## config.mk

```make
export PLATFORM = asap7
export DESIGN_NAME = hilo_unit
export DESIGN_NICKNAME = d
export VERILOG_FILES = /design/src/rtl/hilo_unit.sv
export SDC_FILE = /design/constraint.sdc
export NUM_CORES = 1
export LEC_CHECK = 0
export BUFFER_PORTS_ARGS = -buffer_cell BUFx2_ASAP7_75t_R
export CORE_ASPECT_RATIO = 1.5
export CORE_MARGIN = 1
export CORE_UTILIZATION = 43
export CORNER = TC
export CTS_BUF_LIST = BUFx16f_ASAP7_75t_R
export DETAILED_ROUTE_END_ITERATION = 12
export PLACE_DENSITY_LB_ADDON = 0.25
export SETUP_SLACK_MARGIN = 5.0
export SKIP_CTS_REPAIR_TIMING = 1
export SLEW_MARGIN = 0
export SYNTH_ARGS = -nofsm -noshare
export SYNTH_HDL_FRONTEND = slang
export SYNTH_SLANG_ARGS = --single-unit
```

## constraint.sdc

```tcl
# times in ps, capacitances in fF
create_clock -name clk -period 243 [get_ports clk]
set_input_delay 12.15 -clock clk [delete_from_list [all_inputs] [get_ports clk]]
set_output_delay 12.15 -clock clk [all_outputs]
set_load 2 [all_outputs]
```

## src/rtl/hilo_unit.sv

```systemverilog
// rtl/hilo_unit.sv - HI/LO register owner and sequential-multiplier sequencer
//
// Ports:
//   clk, reset          clock; synchronous active-high reset
//   hilo_opE            E-stage HI/LO op (none/MULT/MULTU/MFHI/MFLO/MTHI/MTLO)
//   srcaE, srcbE        rs / rt operands
//   hilo_stall          combinational interlock holding the E-stage instruction
//   hilo_resultE        MFHI/MFLO read data, 0 otherwise
//   multE, is_signed,
//   mult_a, mult_b      launch interface to the 64-cycle multiplier
//   mult_stall, mult_s  multiplier busy flag and 64-bit product
//   hi, lo              architectural HI/LO registers
//   hilo_busy           high whenever the sequencer is not IDLE
module hilo_unit #(
    parameter bit FWD_EN = 1'b1
) (
    input  logic        clk,
    input  logic        reset,
    input  logic [2:0]  hilo_opE,
    input  logic [31:0] srcaE,
    input  logic [31:0] srcbE,
    output logic        hilo_stall,
    output logic [31:0] hilo_resultE,
    output logic        multE,
    output logic        is_signed,
    output logic [31:0] mult_a,
    output logic [31:0] mult_b,
    input  logic        mult_stall,
    input  logic [63:0] mult_s,
    output logic [31:0] hi,
    output logic [31:0] lo,
    output logic        hilo_busy
);

    localparam logic [2:0] OP_MULT  = 3'b001;
    localparam logic [2:0] OP_MULTU = 3'b010;
    localparam logic [2:0] OP_MFHI  = 3'b011;
    localparam logic [2:0] OP_MFLO  = 3'b100;
    localparam logic [2:0] OP_MTHI  = 3'b101;
    localparam logic [2:0] OP_MTLO  = 3'b110;

    typedef enum logic [1:0] {
        S_IDLE  = 2'd0,
        S_WAIT  = 2'd1,
        S_DRAIN = 2'd2
    } state_t;

    state_t      state_q, state_d;
    logic [31:0] hi_q, hi_d;
    logic [31:0] lo_q, lo_d;

    logic op_active;
    logic op_mult;
    logic op_mf;

    // 000 and the reserved 111 encoding both behave as "no op".
    assign op_active = (hilo_opE != 3'b000) && (hilo_opE != 3'b111);
    assign op_mult   = (hilo_opE == OP_MULT) || (hilo_opE == OP_MULTU);
    assign op_mf     = (hilo_opE == OP_MFHI) || (hilo_opE == OP_MFLO);

    assign mult_a    = srcaE;
    assign mult_b    = srcbE;
    assign is_signed = (hilo_opE == OP_MULT);
    assign hi        = hi_q;
    assign lo        = lo_q;
    assign hilo_busy = (state_q != S_IDLE);

    always_comb begin
        state_d      = state_q;
        hi_d         = hi_q;
        lo_d         = lo_q;
        multE        = 1'b0;
        hilo_stall   = 1'b0;
        hilo_resultE = 32'h0;

        case (state_q)
            S_IDLE: begin
                if (op_mult) begin
                    multE   = 1'b1;
                    state_d = S_WAIT;
                end else if (hilo_opE == OP_MTHI) begin
                    hi_d = srcaE;
                end else if (hilo_opE == OP_MTLO) begin
                    lo_d = srcaE;
                end else if (hilo_opE == OP_MFHI) begin
                    hilo_resultE = hi_q;
                end else if (hilo_opE == OP_MFLO) begin
                    hilo_resultE = lo_q;
                end
            end
            S_WAIT: begin
                // multE stays low here: a held launch would retrigger the
                // multiplier the moment its internal busy clears.
                if (mult_stall) begin
                    hilo_stall = op_active;
                end else begin
                    hi_d    = mult_s[63:32];
                    lo_d    = mult_s[31:0];
                    state_d = S_IDLE;
                    if (op_mf && FWD_EN) begin
                        hilo_resultE = (hilo_opE == OP_MFHI) ? mult_s[63:32] : mult_s[31:0];
                    end else begin
                        hilo_stall = op_active;
                    end
                end
            end
            S_DRAIN: begin
                // Multiplier may still be running an op launched before reset;
                // wait for it to go quiet and discard its product.
                hilo_stall = op_active;
                if (!mult_stall) begin
                    state_d = S_IDLE;
                end
            end
            default: begin
                hilo_stall = op_active;
                state_d    = S_DRAIN;
            end
        endcase

        if (reset) begin
            multE        = 1'b0;
            hilo_stall   = 1'b1;
            hilo_resultE = 32'h0;
        end
    end

    always_ff @(posedge clk) begin
        if (reset) begin
            state_q <= S_DRAIN;
            hi_q    <= 32'h0;
            lo_q    <= 32'h0;
        end else begin
            state_q <= state_d;
            hi_q    <= hi_d;
            lo_q    <= lo_d;
        end
    end

endmodule

```

* Word-level counts from Yosys, hierarchy flattened
Cells that the tools add are included.
** Word-level totals
- Flip-flop bits (word level) :: 66
- Input bits :: 134
- Output and inout port bits :: 164
** Operators by class
- Equal/unequal tests :: 16
- Multiplexer cells :: 29
- Reductions and logical operators :: 11
** Operators with widths (number)
- $mux W32 :: 16
- $pmux W32 S2 :: 3
- $ne A2 B2 Y1 const B :: 7
- $eq A3 B3 Y1 const B :: 3
- $eq A3 B2 Y1 const B :: 2
- $mux W1 :: 6
- $reduce_and A5 Y1 :: 1
- $mux W2 :: 2
- $pmux W2 S2 :: 1
- $reduce_and A4 Y1 :: 1
- $reduce_bool A2 Y1 :: 2
- $eq A3 B1 Y1 const B :: 1
- $ne A3 B3 Y1 const B :: 1
- $reduce_bool A3 Y1 :: 1
- $eq A2 B1 Y1 const B :: 1
- $eq A2 B2 Y1 const B :: 1
- $logic_not A2 Y1 :: 1
- $logic_or A1 B1 Y1 :: 2
- $pmux W1 S2 :: 1
- $reduce_and A2 Y1 :: 1
- $reduce_or A2 Y1 :: 1
- $logic_and A1 B1 Y1 :: 1

* Longest topological paths before layout
Gate-level depths: netlist of run 1.
- Depth in word-level cells :: 8
- Mapped depth :: 7

* Least setup slack after synthesis of run 1
OpenSTA, ideal clock, no wires.
- Kind :: reg-to-reg
- From :: register state_q[0]
- To :: register hi_q[0] (netlist: hi[0])
- Data arrival time :: 216.4 ps
- Required time :: 222.9 ps
- Slack :: 6.5 ps
- Cell stages (with the launch flop) :: 7
- Cell sequence :: DFFHQNx1 AND2x2 AO32x1 BUFx3 NAND2x1 BUFx2 OA211x2
** Between the ends
- Longest elaborated chain between the ends :: 3
- Elaborated cells between the ends (all ways) :: 8
- Those cells by class :: eq/ne: 4; mux: 1; reduce/logical: 3
** RTL lines
- start: declaration :: line 48 : state_t state_q, state_d;
- start signal: assignment :: line 134 : state_q <= state_d;
- $eq A2 B1 Y1 or $logic_not A2 Y1 (tied branches) :: line 76 : case (state_q)
- $ne A2 B2 Y1 (no source line) or $reduce_bool A2 Y1 (tied branches)
- $reduce_and A4 Y1 (no source line)
- end signal: assignment :: line 135 : hi_q <= hi_d;
- end: declaration :: line 49 : logic [31:0] hi_q, hi_d;
Parallel ways exist; a longest one is shown, timed or not.
A chain may end at the register's enable or synchronous reset.

* Final worst setup path of run 1
- From :: register state_q[1]
- To :: output port hilo_resultE[16]
** Between the ends
- Longest elaborated chain between the ends :: 3
- Elaborated cells between the ends (all ways) :: 4
- Those cells by class :: eq/ne: 1; mux: 2; reduce/logical: 1
** RTL lines
- $eq A2 B1 Y1 or $logic_not A2 Y1 (tied branches) :: line 76
- $pmux W32 S2 * :: line 76
- $mux W32 * :: line 121 : if (reset) begin
- end: declaration :: line 23 : output logic [31:0] hilo_resultE,
Mark *: on every way between the ends. The rest lies on a longest branch, timed or not.

==> metrics.md, run 1 <==
| Metric | Value |
|---|---|
| Final nets | `952` |
| Synth Net Count | `approximately 780` |
| Final Max Tran Viols | `0` |
| Cell Rows | `between 50 and 60` |
| Worst clock skew | `just under 4 ps` |
| Final HPWL DP | `~1800 um` |
| Final Util | `0.575` |
| Area of the die | `229 um2` |
| Status | `finished, violations left` |
| Yosys reg bits | `between 60 and 70` |
| Setup Viol. Count Final | `between 90 and 100` |
| Setup TNS | `-3006 ps` |
| Starting Density | `0.434` |
| Number of global-route vias before repair | `6916` |
| Clock buffer depth | `2` |
| Clock Latency Late Sink | `around 47 ps` |
| Residual DRC count | `0` |
| R2R setup slack | `-39 ps` |
| Post-synthesis xor/xnor area fraction | `0.00218` |
| Simple-gate share of the synthesized area | `0.0271` |
| Fmax | `between 3 and 4 GHz` |
| Htree depth | `3` |
| Netlist cell types | `28` |
| Overall die height | `~18 um` |
| R2R Path Start | `state_q[1]` |
| WL/cell | `2.59 um` |
| Compound-cell area share of the yosys netlist | `0.525` |
| Final hold vios | `0` |
| Post-route ant nets | `0` |
| Startpoint Class | `flop` |
| Clock period minus worst slack | `~300 ps` |
| Final wirelength | `2440 um` |
| Total Routing Usage GR | `0.119` |
| Die X | `12.7 um` |
| Gr ovfl total | `0` |
| Initial drt markers | `~110` |
| Max Cap Viol | `0` |
| Hold Crit Start | `reset` |
| Final period util | `1.24` |
| Critical path data arrival time | `about 290 ps` |
| Clk slew on worst S/H paths | `11 ps` |
| Tightest Pin Transition | `roughly 84 ps` |
| Critical Path Start | `state_q[1]` |
| CP Capture Type | `output port` |
| TritonCTS buffer count | `9` |
| Synthesized area | `73.6 um2` |
| Worst slew margin | `0.738` |
| WP data required | `around 230 ps` |
| VDD IR max | `0.00688 V` |
| Worst R2R Path Depth | `9` |
| Setup ws final | `-57.8 ps` |
| Power density cells | `11000 nW/um2` |
| Detailed Routing Iterations Pass 1 | `4` |
| Adder-Cell Fraction of Synth Area | `0` |
| Ant diodes | `0` |
| Global-route wire length before repair | `~3500 um` |
| Via count | `approximately 7200` |
| CP Max Fanout | `6` |
| Pin count of the biggest net entering global routing | `33` |
| Synth Instances | `648` |
| RSZ-0062 raised after global routing | `true` |
| Sink Count | `between 60 and 70` |
| Sequential cell area fraction in the yosys report | `0.262` |
| Routability cong. | `approximately 0.57` |
| Worst Setup EP | `hilo_resultE[16]` |
| Failing checks | `setup timing` |
| Reg2reg end | `lo[6]` |
| Root Buffer Master | `BUFx16f` |
| Post-synthesis average cell area | `between 0.1 and 0.15 um2` |
| Number of vias per cell | `7.61` |
| Pleak | `roughly 110 nW` |
| Min-Delay Path Class | `in -> reg` |
| CP Class | `reg -> out` |
| Share of layout cells above drive strength 1 | `0.587` |
| Ports | `298` |
| Layout area overhead | `32.3%` |
| Largest family of logic cells by synthesized area | `compound AO/OA/AOI/OAI gates` |
| Yosys warning count | `1` |
| CTS tree | `built` |
| Port Buffers | `roughly 230` |
| Core footprint | `between 150 and 200 um2` |
-- sequential cells by signal, summed over array words and instances (netlist names) --
register  count
hi           32
lo           32
state_q       2
-- cells by family after synthesis --
family / after synthesis
AOI/OAI and AO/OA: 360
and+or+nand+nor: 20
xor gates and xnor gates: 1
buffers and inverters: 201
DFF: 66
-- metal layers --
layer	GRT usage	wire length, um	part of all wire
M2	0.216	747	0.31
M3	0.274	1280	0.53
M4	0.0397	262	0.11
M5	0.0443	142	0.058
M6	0.00164	2	0.00082
M7	0	0	0
-- Yosys cell counts --
master    instances  area [um2]
AND3x1            2       0.175
OAI22x1          32        4.67
AND2x2            4       0.350
OR2x2             1      0.0875
INVx2             1      0.0583
OR3x1             4       0.350
BUFx6f            6       0.875
BUFx4f            5       0.583
AO21x1          147        12.9
BUFx2           111        8.09
AND5x1            1       0.117
INVx3             1      0.0729
DFFHQNx1         66        19.2
BUFx12f           1       0.262
BUFx3             7       0.612
NAND2x2           3       0.437
XOR2x2            1       0.160
AOI21x1          18        2.10
NOR2x1            1      0.0875
INVx1            69        3.02
AO32x1            3       0.350
OR4x1             1       0.102
OA211x2          65        7.58
NAND2x1           2       0.175
OA22x2           17        2.48
OA21x2           64        6.53
OR4x2             1       0.117
AO22x2           14        2.04
-- critical path: stages, from the launching register on --
cell and delay [ps]:
DFFHQNx2 70, INVx3 15, OR4x1 41, BUFx3 21, AOI21x1 18, BUFx6f 23, AO32x1 29, BUFx3 22
-- placed cells by master (no fill, tap or decap), types with 11 or more instances in the layout --
cell type	n
BUFx12f	15
BUFx6f	26
OAI22x1	32
OA22x2	17
AO22x2	14
DFFHQNx1	64
BUFx2	201
AO21x1	147
OA21x2	64
INVx1	68
BUFx16f	11
BUFx3	43
OA211x2	65
AOI21x1	18
-- worst min path at each step --
stage                            end  slack (ps)  cells past startpoint
after floorplan           state_q[1]          35                      3
after global routing      state_q[1]          12                      3
after global placement    mult_b[13]          24                      0
after CTS                 state_q[1]           6                      3
after detailed placement  mult_b[13]          24                      0
final                     state_q[1]          11                      3
-- report_power, final --
part	internal (mW)	switching [mW]
combinational	0.124	0.120
sequential	0.343	0.00804
clock	0.317	0.158
total	0.784	0.286
-- final cells by class --
type                            instances  area, um2
Sequential cell                        66       19.3
Fill cell                             908       72.1
Inverter                               71       3.16
Timing Repair Buffer                  289       26.7
Clock buffer                           11       3.53
Multi-Input combinational cell        381       40.9
Clock inverter                          5      0.365
Tap cell                              118       3.44
-- per-stage QoR --
stage               worst slack (ps)  area [um2]  instances  hold slack, ps  total power, mW
floorplan                       6.46        73.6        648            35.4            0.533
global placement               -15.3        87.8        906            24.3            0.584
detailed placement             -21.0        87.8        906            24.3            0.587
CTS                            -66.2        91.7        922            5.84             1.05
global route                   -65.6        97.4        941            12.2             1.09
finish                         -57.8        97.4        941            11.2             1.07
Note: power is estimated with default switching activity, not from simulation.
==> run 2: changes to the inputs <==
--- a/config.mk
+++ b/config.mk
@@ -12,7 +12,8 @@
 export CORNER = TC
 export CTS_BUF_LIST = BUFx16f_ASAP7_75t_R
 export DETAILED_ROUTE_END_ITERATION = 12
-export PLACE_DENSITY_LB_ADDON = 0.25
+export PLACE_DENSITY_LB_ADDON = 0.12
+export REMOVE_ABC_BUFFERS = 1
 export SETUP_SLACK_MARGIN = 5.0
 export SKIP_CTS_REPAIR_TIMING = 1
 export SLEW_MARGIN = 0
==> run 2 against run 1 <==
  * The flow still finishes with violations (setup timing)
  * Sequential share of layout area grew 0.083 points
  * Global-route usage grew 1.4 points
  * Die area is the same
  * Clock skew grew 1.3 ps
  * Count of clock-buffer cells in the layout grew 1
  * Sequential cell count is the same
  * Utilization shrank 0.24 points
  * Critical endpoint is now hilo_resultE[7]
  * Largest cell class unchanged
==> metrics.md, run 2 (synthesis results as in run 1) <==
| Metric | Value |
|---|---|
| Tightest Pin Transition | `86.6 ps (+2.95 ps)` |
| Global-route wire length before repair | `3740 um (+7.9%)` |
| Root Buffer Master | `BUFx16f` |
| Multi-input logic area | `41.1 um2 (+0.50%)` |
| Status | `finished, violations left` |
| Switching part of the total | `0.260 (-0.00713)` |
| Finished Cell Area | `97.0 um2 (-0.42%)` |
| Die X | `12.7 um (unchanged)` |
| Setup Viol. Count Final | `98 (unchanged)` |
| Slowest cell delay on critical path | `73 ps (+2 ps)` |
| Area of the die | `229 um2 (unchanged)` |
| Gr ovfl total | `0 (unchanged)` |
| Final nets | `958 (+0.63%)` |
| WL/cell | `2.83 um (+9.3%)` |
| RSZ-0062 raised after global routing | `true` |
| Pleak | `106 nW (-3.5%)` |
| VDD IR max | `0.00750 V (+9.1%)` |
| Clock Latency Late Sink | `48 ps (about the same)` |
| Worst clock skew | `5.25 ps (+1.32 ps)` |
| Power density cells | `11300 nW/um2 (+3.2%)` |
| Total Routing Usage GR | `0.133 (+0.0136)` |
| Layout area overhead | `31.8%` |
| Total power | `1.10 mW (+2.8%)` |
| Sink Count | `66 (unchanged)` |
| Overall die height | `18.0 um (unchanged)` |
| Post-route ant nets | `0 (unchanged)` |
| CP Capture Type | `output port` |
| Final period util | `1.28 (+0.0371)` |
| Final HPWL DP | `1970 um (+10%)` |
| Worst slew margin | `0.729 (-0.00921)` |
| Via count | `7246 (+1.1%)` |
| TritonCTS buffer count | `9 (unchanged)` |
| Port Buffers | `233 (unchanged)` |
| Clk slew on worst S/H paths | `11 ps (about the same)` |
| CP Max Fanout | `7 (+1)` |
| Core footprint | `169 um2 (unchanged)` |
| Crit-path cells | `BUFx3 > OR4x1 > AO21x2 > BUFx4f > OAI22x1 > BUFx2` |
| Routability cong. | `0.579 (+1.7%)` |
| WP data required | `231 ps (about the same)` |
| Cell Rows | `59 (unchanged)` |
| Min-Delay Path Class | `in -> reg` |
| Share of layout cells above drive strength 1 | `0.593 (+0.00661)` |
| Place WS | `-14.4 ps (+6.52 ps)` |
| Final hold vios | `0 (unchanged)` |
| Detailed Routing Iterations Pass 1 | `4 (unchanged)` |
| Final wirelength | `2680 um (+10%)` |
| Ports | `298 (unchanged)` |
| Failing checks | `setup timing` |
| Critical path's slowest cell | `DFFHQNx2` |
| Number of vias per cell | `7.65 (+0.50%)` |
| Final Max Tran Viols | `0 (unchanged)` |
| Clk pwr share | `0.454 (+0.010)` |
| CTS tree | `built` |
| Residual DRC count | `0 (unchanged)` |
| Htree depth | `3 (unchanged)` |
| Initial drt markers | `119 (+10%)` |
| Clock buffer depth | `2 (unchanged)` |
| CP Class | `reg -> out` |
| Pin count of the biggest net entering global routing | `47 (+42%)` |
| Net switching power of the design | `286 uW (about the same)` |
| Ant diodes | `0 (unchanged)` |
| Starting Density | `0.434 (unchanged)` |
| Filler cells | `956 (+5.3%)` |
| Max Cap Viol | `0 (unchanged)` |
| Number of global-route vias before repair | `6748 (-2.4%)` |
| Cell area after placement | `88.4 um2 (+0.73%)` |
| Fmax | `3.23 GHz (-2.9%)` |
| Startpoint Class | `flop` |
| Combinational share of power | `0.227 (about the same)` |
| Clock period minus worst slack | `310 ps (+9.02 ps)` |
| Setup ws final | `-66.9 ps (-9.02 ps)` |
| Critical path data arrival time | `298 ps (+9 ps)` |
| P_int | `813 uW (+3.8%)` |
| Reg power frac | `0.319 (-0.009)` |
| Most frequent cells in the layout | `BUFx2, AO21x1, INVx1` |
| Most common cell after layout, fill and taps aside | `BUFx2` |
| Sequential Area | `19.3 um2 (unchanged)` |
==> run 2: power groups by stage <==
stage	clock network (mW)	registers (mW)	logic, mW
floorplan	0	0.364	0.121
global placement	0	0.358	0.231
global route	0.514	0.351	0.258
finish	0.500	0.351	0.249
detailed placement	0	0.358	0.232
CTS	0.503	0.351	0.233
==> run 2: stage by stage <==
step | cells | hold slack [ps] | setup TNS (ps) | utilization
floorplan | 518 | 24.3 | -22863 | -
global placement | 912 | 24.3 | -660 | 0.522
detailed placement | 912 | 24.3 | -895 | 0.522
CTS | 928 | 11.8 | -2825 | 0.546
global route | 947 | 13.2 | -3322 | 0.572
finish | 947 | 15.3 | -2932 | 0.572
==> run 2: path summary, 6_finish.rpt <==
check,endpoint,startpoint,slack (ps),cells past startpoint
worst max-delay path,hilo_resultE[7],state_q[0],-67,6
worst min-delay path,state_q[0],mult_stall,15,3
worst max register to register,hi[28],state_q[0],-29,6
worst min register to register,hi[8],hi[8],100,3
==> run 2: metal layers <==
metal | wire length (um) | GRT usage | share of wire | vias up
M7 | 0 | 0 | 0 | -
M6 | 49 | 0.0262 | 0.018 | 10
M5 | 165 | 0.0516 | 0.062 | 44
M4 | 392 | 0.0829 | 0.15 | 195
M3 | 1260 | 0.265 | 0.47 | 605
M2 | 804 | 0.236 | 0.30 | 3787
M1 | - | - | - | 2605
==> run 2: cell type report <==
type | instances | area share
Timing Repair Buffer | 295 | 0.266
Sequential cell | 66 | 0.199
Clock inverter | 4 | 0.00301
Tap cell | 118 | 0.0355
Inverter | 71 | 0.0326
Multi-Input combinational cell | 381 | 0.424
Clock buffer | 12 | 0.0397
==> run 2: critical path, delay by kind of cell, from the launching register on <==
| family | cells | cell delay [ps] |
|---|---|---|
| AOI/OAI and AO/OA | 2 | 55 |
| and+or+nand+nor | 1 | 36 |
| buffers and inverters | 3 | 84 |
| DFF | 1 | 73 |
